### src/rtl/mem_access_stage.sv
// mem_access_stage -- MiniMIPS32 memory-access pipeline stage.
//
// Sits behind the execute stage. Non-memory ops are registered once and
// handed to write-back. LB/LW/SB/SW run a req/ack transaction on the data
// memory port while upstream is held off via in_ready.
//
// Optional feature macro: MEM_ALIGN_CHK_EN
//   defined   -> misaligned LW/SW skip memory and raise mem_exc_o with wb_valid
//   undefined -> no mem_exc_o port; LW/SW ignore wd[1:0] (word-aligned access)
//
// Ports:
//   cpu_clk_50M, cpu_rst        clock, synchronous active-high reset
//   in_valid / in_ready         upstream handshake (in_ready = 1 only in IDLE)
//   mem_*_i                     execute-stage results latched on accept
//   dm_req/we/wstrb/addr/wdata  data-memory request, held until dm_ack
//   dm_ack, dm_rdata            memory completion and load data
//   wb_*                        write-back results, wb_valid is a 1-cycle pulse
//   mem_exc_o                   misaligned-access pulse (optional feature only)

module mem_access_stage #(
  parameter int ADDR_W = 32
) (
  input  logic              cpu_clk_50M,
  input  logic              cpu_rst,
  input  logic              in_valid,
  output logic              in_ready,
  input  logic [7:0]        mem_aluop_i,
  input  logic [4:0]        mem_wa_i,
  input  logic              mem_wreg_i,
  input  logic [31:0]       mem_wd_i,
  input  logic              mem_mreg_i,
  input  logic [31:0]       mem_din_i,
  input  logic              mem_whilo_i,
  input  logic [63:0]       mem_hilo_i,
  output logic              dm_req,
  output logic              dm_we,
  output logic [3:0]        dm_wstrb,
  output logic [ADDR_W-1:0] dm_addr,
  output logic [31:0]       dm_wdata,
  input  logic              dm_ack,
  input  logic [31:0]       dm_rdata,
`ifdef MEM_ALIGN_CHK_EN
  output logic              mem_exc_o,
`endif
  output logic              wb_valid,
  output logic [4:0]        wb_wa,
  output logic              wb_wreg,
  output logic [31:0]       wb_wd,
  output logic              wb_whilo,
  output logic [63:0]       wb_hilo
);

  localparam logic [7:0] OP_LB = 8'h90;
  localparam logic [7:0] OP_LW = 8'h92;
  localparam logic [7:0] OP_SB = 8'h98;
  localparam logic [7:0] OP_SW = 8'h9A;

  typedef enum logic [1:0] {IDLE, REQ, DONE} state_t;

  // Fields still needed when the memory access completes.
  typedef struct packed {
    logic [7:0]  aluop;
    logic [4:0]  wa;
    logic        wreg;
    logic [31:0] wd;
    logic        mreg;
    logic        whilo;
    logic [63:0] hilo;
  } op_t;

  state_t      state;
  op_t         op;
  logic        is_mem;
  logic        is_store;
  logic [1:0]  st_lane;
  logic [7:0]  rd_byte;
  logic [31:0] rd_word;
`ifdef MEM_ALIGN_CHK_EN
  logic        misalign;
`endif

  always_comb begin
    is_mem   = (mem_aluop_i == OP_LB) || (mem_aluop_i == OP_LW) ||
               (mem_aluop_i == OP_SB) || (mem_aluop_i == OP_SW);
    is_store = (mem_aluop_i == OP_SB) || (mem_aluop_i == OP_SW);
    st_lane  = mem_wd_i[1:0];
    // Load lane comes from the latched address, not the live input.
    rd_byte  = dm_rdata[{op.wd[1:0], 3'b000} +: 8];
    rd_word  = (op.aluop == OP_LB) ? {{24{rd_byte[7]}}, rd_byte} : dm_rdata;
`ifdef MEM_ALIGN_CHK_EN
    misalign = ((mem_aluop_i == OP_LW) || (mem_aluop_i == OP_SW)) &&
               (mem_wd_i[1:0] != 2'b00);
`endif
  end

  always_ff @(posedge cpu_clk_50M) begin
    if (cpu_rst) begin
      state     <= IDLE;
      op        <= '0;
      in_ready  <= 1'b1;
      dm_req    <= 1'b0;
      dm_we     <= 1'b0;
      dm_wstrb  <= '0;
      dm_addr   <= '0;
      dm_wdata  <= '0;
      wb_valid  <= 1'b0;
      wb_wa     <= '0;
      wb_wreg   <= 1'b0;
      wb_wd     <= '0;
      wb_whilo  <= 1'b0;
      wb_hilo   <= '0;
`ifdef MEM_ALIGN_CHK_EN
      mem_exc_o <= 1'b0;
`endif
    end else begin
      case (state)
        IDLE: begin
          if (in_valid) begin
            op       <= '{mem_aluop_i, mem_wa_i, mem_wreg_i, mem_wd_i,
                          mem_mreg_i, mem_whilo_i, mem_hilo_i};
            in_ready <= 1'b0;
`ifdef MEM_ALIGN_CHK_EN
            if (misalign) begin
              // Faulting access: report it, suppress all register writes.
              state     <= DONE;
              wb_valid  <= 1'b1;
              wb_wa     <= mem_wa_i;
              wb_wreg   <= 1'b0;
              wb_wd     <= mem_wd_i;
              wb_whilo  <= 1'b0;
              wb_hilo   <= mem_hilo_i;
              mem_exc_o <= 1'b1;
            end else
`endif
            if (is_mem) begin
              state    <= REQ;
              dm_req   <= 1'b1;
              dm_we    <= is_store;
              dm_addr  <= {mem_wd_i[ADDR_W-1:2], 2'b00};
              if (mem_aluop_i == OP_SB) begin
                dm_wstrb <= 4'b0001 << st_lane;
                dm_wdata <= {4{mem_din_i[7:0]}};
              end else if (mem_aluop_i == OP_SW) begin
                dm_wstrb <= 4'b1111;
                dm_wdata <= mem_din_i;
              end else begin
                dm_wstrb <= 4'b0000;
                dm_wdata <= '0;
              end
            end else begin
              state    <= DONE;
              wb_valid <= 1'b1;
              wb_wa    <= mem_wa_i;
              wb_wreg  <= mem_wreg_i;
              wb_wd    <= mem_wd_i;
              wb_whilo <= mem_whilo_i;
              wb_hilo  <= mem_hilo_i;
            end
          end
        end
        REQ: begin
          if (dm_ack) begin
            state    <= DONE;
            dm_req   <= 1'b0;
            dm_we    <= 1'b0;
            dm_wstrb <= '0;
            wb_valid <= 1'b1;
            wb_wa    <= op.wa;
            wb_wreg  <= op.wreg;
            wb_wd    <= op.mreg ? rd_word : op.wd;
            wb_whilo <= op.whilo;
            wb_hilo  <= op.hilo;
          end
        end
        DONE: begin
          // wb_wa/wb_wd/wb_hilo keep their value; enables drop with valid.
          state     <= IDLE;
          in_ready  <= 1'b1;
          wb_valid  <= 1'b0;
          wb_wreg   <= 1'b0;
          wb_whilo  <= 1'b0;
`ifdef MEM_ALIGN_CHK_EN
          mem_exc_o <= 1'b0;
`endif
        end
        default: state <= IDLE;
      endcase
    end
  end

endmodule

### config.mk
export PLATFORM = ihp-sg13g2
export DESIGN_NAME = mem_access_stage
export DESIGN_NICKNAME = d
export VERILOG_FILES = /design/src/rtl/mem_access_stage.sv
export SDC_FILE = /design/constraint.sdc
export NUM_CORES = 1
export LEC_CHECK = 0
export ABC_CLOCK_PERIOD_IN_PS = 1200
export BUFFER_PORTS_ARGS = -buffer_cell sg13g2_buf_4
export CORE_UTILIZATION = 45
export CTS_BUF_LIST = sg13g2_buf_8
export DETAILED_ROUTE_END_ITERATION = 6
export GPL_TIMING_DRIVEN = 0
export PLACE_DENSITY = 0.75
export REMOVE_ABC_BUFFERS = 1
export SLEW_MARGIN = 20
export SYNTH_ARGS = -nofsm -noshare
export SYNTH_HDL_FRONTEND = slang
export SYNTH_SLANG_ARGS = --single-unit
### constraint.sdc
create_clock -name cpu_clk_50M -period 1.2 [get_ports cpu_clk_50M]
set_clock_uncertainty 0.15 [all_clocks]
set_input_delay 0.12 -clock cpu_clk_50M [delete_from_list [all_inputs] [get_ports cpu_clk_50M]]
set_output_delay 0.12 -clock cpu_clk_50M [all_outputs]
set_load 0.02 [all_outputs]
==> results of run 1 <==
state kept, by name, indices dropped and copies added, names as in the netlist:
signal	cells
dm_addr	30
dm_req	1
dm_wdata	32
dm_we	1
dm_wstrb	4
in_ready	1
op	112
state	2
wb_hilo	64
wb_valid	1
wb_wa	5
wb_wd	32
wb_whilo	1
wb_wreg	1
placed cells by master (no fill, tap or decap), drive strengths merged, types with 6 or more instances in the layout:
master / n
buf: 653
nand2: 351
tiehi: 287
dfrbpq: 287
nor2: 262
a21oi: 180
dlygate4sd3: 176
mux2: 74
nor3: 74
o21ai: 47
inv: 39
a22oi: 31
and3: 29
a221oi: 28
nor4: 28
nand3: 14
nor2b: 13
and2: 7
a21o: 7
or2: 6
nand2b: 6
cell usage after synthesis (3+ instances only):
library cell,number
a21o_1,7
a21oi_1,174
a21oi_2,6
a221oi_1,28
a22oi_1,31
and2_1,7
and3_1,28
buf_1,59
buf_2,53
buf_4,11
buf_8,24
dfrbpq_1,287
inv_1,37
mux2_1,73
nand2_1,349
nand2b_1,6
nand3_1,14
nor2_1,258
nor2_2,4
nor2b_1,10
nor2b_2,3
nor3_1,74
nor4_1,8
nor4_2,20
o21ai_1,47
or2_1,6
path summary, 6_finish.rpt:
kind                       start           end  slack [ns]  cells past startpoint
setup / recovery        state[0]  dm_wdata[21]       -0.35                     12
hold / removal    mem_aluop_i[3]   dm_wdata[2]        0.04                      4
setup reg to reg        state[0]  dm_wdata[21]       -0.35                     12
hold reg to reg           op[49]        op[49]        0.15                      2
what timing repair did:
action	in CTS	in global routing
endpoints found under the hold margin	282	0
setup buffers	47	13
hold buffers	176	0
pin swaps	38	41
endpoints found under the setup margin	287	287
resized for setup	290	120
through the flow:
stage / setup TNS [ns] / total power, uW / worst slack, ns / cell area (um2)
after detailed placement: -316.24 / 16000 / -1.68 / 33800
after CTS: -74.56 / 22200 / -0.386 / 39900
final: -57.71 / 22400 / -0.348 / 40800
after global routing: -77.64 / 23000 / -0.418 / 40800
after floorplan: -582.77 / 14800 / -2.60 / 27200
after global placement: -1206.92 / 16000 / -5.39 / 32300
kinds of logic (layout without fill, tap and decap cells):
| family | Yosys count | after routing | synth area share |
|---|---|---|---|
| other cells | 2 | 289 | 0.000542 |
| flops | 287 | 287 | 0.525 |
| mux | 75 | 75 | 0.0516 |
| simple gates | 794 | 794 | 0.243 |
| compound gates | 293 | 293 | 0.109 |
| buf+inv | 186 | 868 | 0.0705 |
critical path, delay by kind of cell (launching register included):
family	cells	cell delay, ns
flip-flops	1	0.19
AO/OA/AOI/OAI	2	0.19
buffers and inverters	7	0.56
AND/OR/NAND/NOR	3	0.32
per-layer routing:
layer,share of wire,wire length [um]
Metal2,0.52,40900
Metal3,0.43,34100
Metal4,0.047,3720
Metal5,0.00025,20
power by group through the flow:
| stage | clock [uW] | combinational, uW | sequential, uW |
|---|---|---|---|
| 4_1_cts | 5570 | 2900 | 13700 |
| 3_5_place_dp | 0 | 2200 | 13800 |
| 2_1_floorplan | 0 | 863 | 13900 |
| 5_1_grt | 5930 | 3300 | 13700 |
| 6_report | 5580 | 3080 | 13700 |
| 3_3_place_gp | 0 | 2210 | 13800 |
layout make-up:
type	count	area share
flip-flops and latches	287	0.344
multi-input cells	1162	0.275
tie cells	289	0.0514
repair buffers	780	0.295
inverters	38	0.00511
clock buffers	49	0.0283
clock inverters	1	0.000133
==> results.toml, run 1 <==
[worst_setup_path]
critical_path.slowest_cell = "dfrbpq_2"
cp-start-kind = "flop"
crit_path_max_fanout = 8
worstPathArrival_ns = 1.56
crit_type = "flop to flop"
worstPathRequired_ns = 1.21
cp_cell_sequence = "buf_8 > nor2_2 > and2_2 > buf_8 > buf_16 > nand2_2 > buf_8 > buf_16 > buf_4 > buf_16 > a21oi_2 > a221oi_1"
end_kind = "flop"
max_stage_delay_ns = 0.19

[global_routing]
grt_max_degree = 9
grt_use_metal3 = 0.200
first_global_vias = 15000
grtUsagemetal2 = 0.317
use_metal4 = 0.00716
antenna_found_initial = 0
grt_pass1_wl_um = 115000
grt_use_total = 0.128
gr-total-overflow = 0
top_usage_layer = "Metal2"

[outcome]
status = "complete, but fails checks"
violations = "setup timing"

[sta]
rsz0062_at_grt = "true"
worst_pin_slew_ns = 0.579
drv_fanout = 0
fin_crit_sh = 1.29
maxSlewHeadroom = 0.769
setup_violations = 281
maxSlewViolCount = 0
holdWs_ns = 0.0441
fin_crit_ns = 1.55
fmax_mhz = 646
hold_viol_final = 0
setup_ws_ns = -0.348

[power_and_ir_drop]
leakagePower_uw = 1.51
pwr-share-seq = 0.613
power_density_nw_per_um2 = 548
switching_share = 0.188
internal_power_uw = 18200
comb_power_share = 0.138
worst_ir_drop_vdd_mv = 12.9
clkPwrFrac = 0.250
p_sw_uw = 4210

[clock_network]
clk_pin_slew_worst_paths_ns = 0.04
cts.path.max_buffers = 3
cts_sinks = 287
htree_levels = 3
cts-buffers-inserted = 45
cts-root-buf = "buf_8"
cts_tree = "done"
clock_latency_ns = 0.30

[placement]
gp_congestion = 0.595
dp.cells = 2332
port_buffers = 352
place_hpwl_um = 56800

[hold_path]
hp-class = "primary input to flop"

[cells_and_area]
fill_cells = 2599
final_layout_size_suffix_gt1_frac = 0.257
diodes = 0
layout.cells.non_filler = 2606
final_nets = 2783
multi_input_area_um2 = 11200
syn_to_final_growth_pct = 52.4
fin_util = 0.694
regArea_um2 = 14100

[yosys]
synth_seq_cells = 287
yosysTopAreaCellShare = 0.525
avgSynthCellArea_um2 = 16.4
yosys_warnings = 1
ys.flop_type = "dfrbpq_1"
synth.area.top_cells = "dfrbpq_1 52%, nand2_1 9.5%, nor2_1 7.0%"
seq_area_frac_synth = 0.525
syn_inst = 1637
synth_area_leader_cell = "dfrbpq_1"
synth_area_um2 = 26800
ys_types = 37

[detailed_routing]
drt_iter0_markers = 1028
first_pass_iters = 4
drc = 0
routed_wl_um = 78600
num_vias = 14700
vias_per_cell = 5.65
wire_per_inst_um = 30.2
ant_nets = 0

[floorplan]
die_w_um = 279
start_util = 0.455
taps = 0
die_area_um2 = 77800
die_h_um = 279
fp-row-count = 64
io_pins = 355
fp.coreArea_um2 = 58900

[job]
drv_cap = 0
Power figures use the tool's default switching activity.
==> inputs of run 2 (changes only) <==
- ABC_AREA: not set -> 1
- ABC_CLOCK_PERIOD_IN_PS: 1200 -> 1330
- clock period: 1.2 -> 1.33 ns (I/O delays scaled with it)
==> run 2 against run 1 <==
The run still ends with setup timing unresolved. Die area decreased by 5.2%. First-iteration DRC count increased by 3.3%. Sequential share of layout area decreased by 0.37 points.
==> results.toml, run 2 <==
[clock_network]
clock_latency_ns = 0.29
cts-buffers-inserted = 45
cts.path.max_buffers = 3
clk_pin_slew_worst_paths_ns = 0.04
cts_sinks = 287
htree_levels = 3
cts_tree = "done"
cts-root-buf = "buf_8"

[sta]
worst_pin_slew_ns = 0.321
holdWs_ns = 0.0263
maxSlewViolCount = 0
fin_crit_ns = 1.67
setup_ws_ns = -0.343
setup_violations = 195
fmax_mhz = 598
hold_viol_final = 0
rsz0062_at_grt = "true"
finalSetupTns_ns = -31.80
fin_crit_sh = 1.26
drv_fanout = 0
maxSlewHeadroom = 0.872

[yosys]
synth_area_leader_cell = "dfrbpq_1"
synth.area.top_cells = "dfrbpq_1 56%, a21oi_1 16%, o21ai_1 11%"
ys.flop_type = "dfrbpq_1"
yosys_warnings = 1
yosysMostFrequentCell = "a21oi_1"
avgSynthCellArea_um2 = 16.0
seq_area_frac_synth = 0.558
yosys-top-cells-count = "443 x a21oi_1, 302 x o21ai_1, 287 x dfrbpq_1"
syn_inst = 1571
synth_area_um2 = 25200
synth_seq_cells = 287
yosysTopAreaCellShare = 0.558
ys_types = 29

[power_and_ir_drop]
total_power_uw = 20400
worst_ir_drop_vdd_mv = 14.1
power_density_nw_per_um2 = 494
leakagePower_uw = 1.35

[floorplan]
io_pins = 355
taps = 0
start_util = 0.455
die_area_um2 = 73800
die_w_um = 272
fp-row-count = 62
fp.coreArea_um2 = 55300
die_h_um = 272

[cells_and_area]
fill_cells = 2112
diodes = 0
final_layout_size_suffix_gt1_frac = 0.259
final_nets = 2791
syn_to_final_growth_pct = 63.8
final_cell_mix = "409 x a21oi_1, 378 x buf_4, 302 x o21ai_1, 287 x tiehi, 282 x dfrbpq_1"
regArea_um2 = 14100
biggestRegsByFlops = "op: 112 flops, wb_hilo: 64 flops"
layout_commonest_cell = "a21oi_1"
top_register = "op"
largest_register_ffs = 112
multi_input_area_um2 = 8870

[global_routing]
antenna_found_initial = 0
first_global_vias = 14700
grt_max_degree = 9
gr-total-overflow = 0
grt_pass1_wl_um = 110000
grt_use_total = 0.127

[placement]
port_buffers = 352
gp_congestion = 0.584
place_hpwl_um = 53300

[worst_setup_path]
rrSetupSlack_ns = -0.34
crit_type = "flop to flop"
worstPathRequired_ns = 1.34
end_kind = "flop"
crit_path_max_fanout = 5
worstPathArrival_ns = 1.68
cp-start-kind = "flop"

[detailed_routing]
num_vias = 15200
vias_per_cell = 5.81
ant_nets = 0
routed_wl_um = 78400
wire_per_inst_um = 30.0
first_pass_iters = 5
drt_iter0_markers = 1062
drc = 0

[outcome]
status = "complete, but fails checks"
violations = "setup timing"

[hold_path]
hp-class = "primary input to flop"

[job]
drv_cap = 0
==> run 2: metrics by stage <==
step | cells | cell area, um2 | setup WS [ns] | utilization
floorplan | 1722 | 25700 | -2.22 | -
CTS | 2551 | 38700 | -0.310 | 0.700
global placement | 2074 | 30900 | -4.06 | 0.558
global route | 2614 | 41300 | -0.426 | 0.746
finish | 2614 | 41300 | -0.343 | 0.746
detailed placement | 2283 | 32400 | -2.08 | 0.585
==> run 2: cell type report <==
| cell class | instances | share of cell area |
|---|---|---|
| Sequential cell | 287 | 0.341 |
| Clock inverter | 1 | 0.000132 |
| Tie cell | 289 | 0.0508 |
| Multi-Input combinational cell | 965 | 0.215 |
| Clock buffer | 49 | 0.0280 |
| Timing Repair Buffer | 842 | 0.340 |
| Inverter | 181 | 0.0260 |
==> run 2: path summary, 6_finish.rpt <==
check | from | end | cells past startpoint
min | dm_rdata[9] | wb_wd[9] | 4
max | state[0] | wb_hilo[21] | 15
max reg2reg | state[0] | wb_hilo[21] | 15
min reg2reg | dm_addr[2] | dm_addr[2] | 2
==> run 2: worst max-delay path: stages (launching register included) <==
cell and delay, ns:
dfrbpq_2 0.20, buf_1 0.11, inv_2 0.07, nor2_2 0.11, buf_8 0.10, a21oi_2 0.07, inv_2 0.04, nand2_2 0.10
buf_8 0.12, inv_16 0.04, buf_16 0.07, buf_16 0.07, buf_2 0.07, buf_8 0.07, o21ai_1 0.08, a21oi_1 0.09
==> run 2: power breakdown <==
| part | internal, uW | switching [uW] | total (uW) |
|---|---|---|---|
| Sequential | 12300 | 162 | 12400 |
| Combinational | 1540 | 1380 | 2930 |
| Clock | 2720 | 2300 | 5010 |
==> run 2: repair_timing <==
| item | CTS | global route |
|---|---|---|
| pin swaps | 24 | 70 |
| gates resized for setup | 321 | 232 |
| endpoints found under the hold margin | 282 | 0 |
| endpoints found under the setup margin | 270 | 221 |
| setup buffers | 62 | 75 |
| cloned | 0 | 0 |
| hold buffers | 162 | 0 |
==> run 2: kinds of logic (layout without fill, tap and decap cells) <==
logic type,after synthesis,after routing,synth area share
and+or+nand+nor,211,211,0.0673
AOI/OAI and AO/OA,753,753,0.272
buffers and inverters,317,1073,0.102
DFF,287,287,0.558
muxes,1,1,0.000720
other,2,289,0.000576
==> run 2: per-layer routing <==
layer	wire, um	vias to the layer above	GRT usage
Metal1	-	7364	-
Metal2	41400	7099	0.330
Metal3	31700	701	0.190
Metal4	5220	17	0.00367
Metal5	61	-	0
==> inputs of run 3 (changes only) <==
- RECOVER_POWER: not set -> 100
==> run 3 against run 2 <==
The run still ends with setup timing unresolved. Fmax is 0.29% lower. Register-to-register slack about the same. Cell count did not move.
==> results.toml, run 3 (synthesis results as in run 2) <==
[worst_setup_path]
end_kind = "flop"
r2r_start = "state[0]"
cp-start-kind = "flop"
cp_top_family = "buffers and inverters"
rrSetupSlack_ns = -0.35
crit_path_frequent_cell = "buf_8"
max_stage_delay_ns = 0.20
crit_path_max_fanout = 5
crit_cells = 15
cp_cell_sequence = "buf_1 > inv_2 > nor2_2 > buf_8 > a21oi_2 > inv_2 > nand2_2 > buf_8 > inv_16 > buf_16 > buf_16 > buf_2 > buf_8 > o21ai_1 > a21oi_1"
critical_path_buf_inv_count = 10
cp-endpoint = "wb_hilo[21]"
worstPathRequired_ns = 1.33
rr_endpoint = "wb_hilo[21]"
worstPathArrival_ns = 1.68
reg2reg_depth = 15
crit_type = "flop to flop"
crit_path_start = "state[0]"
critical_path.slowest_cell = "dfrbpq_2"

[clock_network]
cts_tree = "done"
htree_levels = 3
cts.path.max_buffers = 3
cts_sinks = 287
clock_latency_ns = 0.30
cts-root-buf = "buf_8"
clk_pin_slew_worst_paths_ns = 0.04
cts-buffers-inserted = 45

[detailed_routing]
ant_nets = 0
num_vias = 15200
metal2_length_um = 41800
wl_metal4_um = 4800
drc = 0
top_layer = "Metal5"
first_pass_iters = 5
drt_iter0_markers = 1025
wire_per_inst_um = 30.1
wl_metal3_um = 32000
vias_per_cell = 5.83
routed_wl_um = 78600

[power_and_ir_drop]
power_density_nw_per_um2 = 505
total_power_uw = 20200
leakagePower_uw = 1.37
worst_ir_drop_vdd_mv = 15.8

[job]
drv_cap = 0

[sta]
setup_violations = 205
fin_crit_ns = 1.68
maxSlewHeadroom = 0.872
hold_viol_final = 0
fmax_mhz = 596
maxSlewViolCount = 0
drv_fanout = 0
rsz0062_at_grt = "true"
fin_crit_sh = 1.26
worst_pin_slew_ns = 0.320
setup_ws_ns = -0.348

[placement]
gp_congestion = 0.584
port_buffers = 352
placed_area_um2 = 32400
place_hpwl_um = 53300

[cells_and_area]
biggestRegsByFlops = "op: 112 flops, wb_hilo: 64 flops"
layout_commonest_cell = "a21oi_1"
final_nets = 2791
syn_to_final_growth_pct = 58.8
top_register = "op"
diodes = 0
largest_register_ffs = 112
stdcell_area_um2 = 40000
final_cell_mix = "409 x a21oi_1, 317 x buf_1, 302 x o21ai_1, 287 x tiehi, 282 x dfrbpq_1"
final_layout_size_suffix_gt1_frac = 0.193

[global_routing]
grt_max_degree = 9
first_global_vias = 14700
grt_use_total = 0.127
grt_pass1_wl_um = 110000
gr-total-overflow = 0
antenna_found_initial = 0

[floorplan]
taps = 0
fp-row-count = 62
die_w_um = 272
fp.coreArea_um2 = 55300
start_util = 0.455
die_h_um = 272
io_pins = 355
die_area_um2 = 73800

[outcome]
status = "complete, but fails checks"
violations = "setup timing"

[hold_path]
hp-class = "primary input to flop"
## run 3: worst min-delay path by stage
stage,start,endpoint,slack [ns],cells past startpoint
after floorplan,cpu_rst,dm_addr[31],0.04,1
after global placement,op[72],op[72],0.13,2
after detailed placement,dm_addr[12],dm_addr[12],0.13,2
after CTS,dm_rdata[9],wb_wd[9],0.0005,4
after global routing,dm_rdata[4],wb_wd[4],0.01,5
final,dm_rdata[19],wb_wd[19],0.03,5
## run 3: stage by stage
step | hold slack [ns] | util | worst slack, ns | std cells | setup TNS, ns
floorplan | 0.0357 | - | -2.22 | 1722 | -567.60
global placement | 0.127 | 0.558 | -4.06 | 2074 | -1067.68
detailed placement | 0.130 | 0.585 | -2.08 | 2283 | -264.18
CTS | 0.000537 | 0.700 | -0.310 | 2551 | -28.68
global route | 0.0100 | 0.723 | -0.426 | 2614 | -46.96
finish | 0.0266 | 0.723 | -0.348 | 2614 | -31.94
## run 3: worst register-to-register path: stages, from the launching register on
cell,delay [ns]
dfrbpq_2,0.20
buf_1,0.11
inv_2,0.06
nor2_2,0.11
buf_8,0.10
a21oi_2,0.07
inv_2,0.04
nand2_2,0.10
buf_8,0.12
inv_16,0.04
buf_16,0.07
buf_16,0.07
buf_2,0.07
buf_8,0.07
o21ai_1,0.08
a21oi_1,0.09
## run 3: metal layers
layer,vias up,GRT usage
Metal4,10,0.00367
Metal3,638,0.190
Metal1,7363,-
Metal2,7231,0.330
Metal5,-,0
## run 3: where the power goes
group          switching, uW  internal [uW]  total [uW]
clock                   2290           2720        5010
combinational           1390           1390        2780
sequential               150          12300       12400
total                   3830          16400       20200
## run 3: repair_timing
action / in CTS / in global routing
hold buffers: 162 / 0
pin swaps: 24 / 70
endpoints found under the hold margin: 282 / 0
setup buffers: 62 / 75
resized for setup: 321 / 232
endpoints found under the setup margin: 270 / 221
cloned: 0 / 0
## run 3: layout make-up
cell class                 count  area [um2]
sequential                   287       14100
clock buffer                  49        1160
tie                          289        2100
multi-input combinational    965        8870
clock inverter                 1        5.44
inverter                     181        1070
timing repair buffer         842       12800
fill                        2264       15300
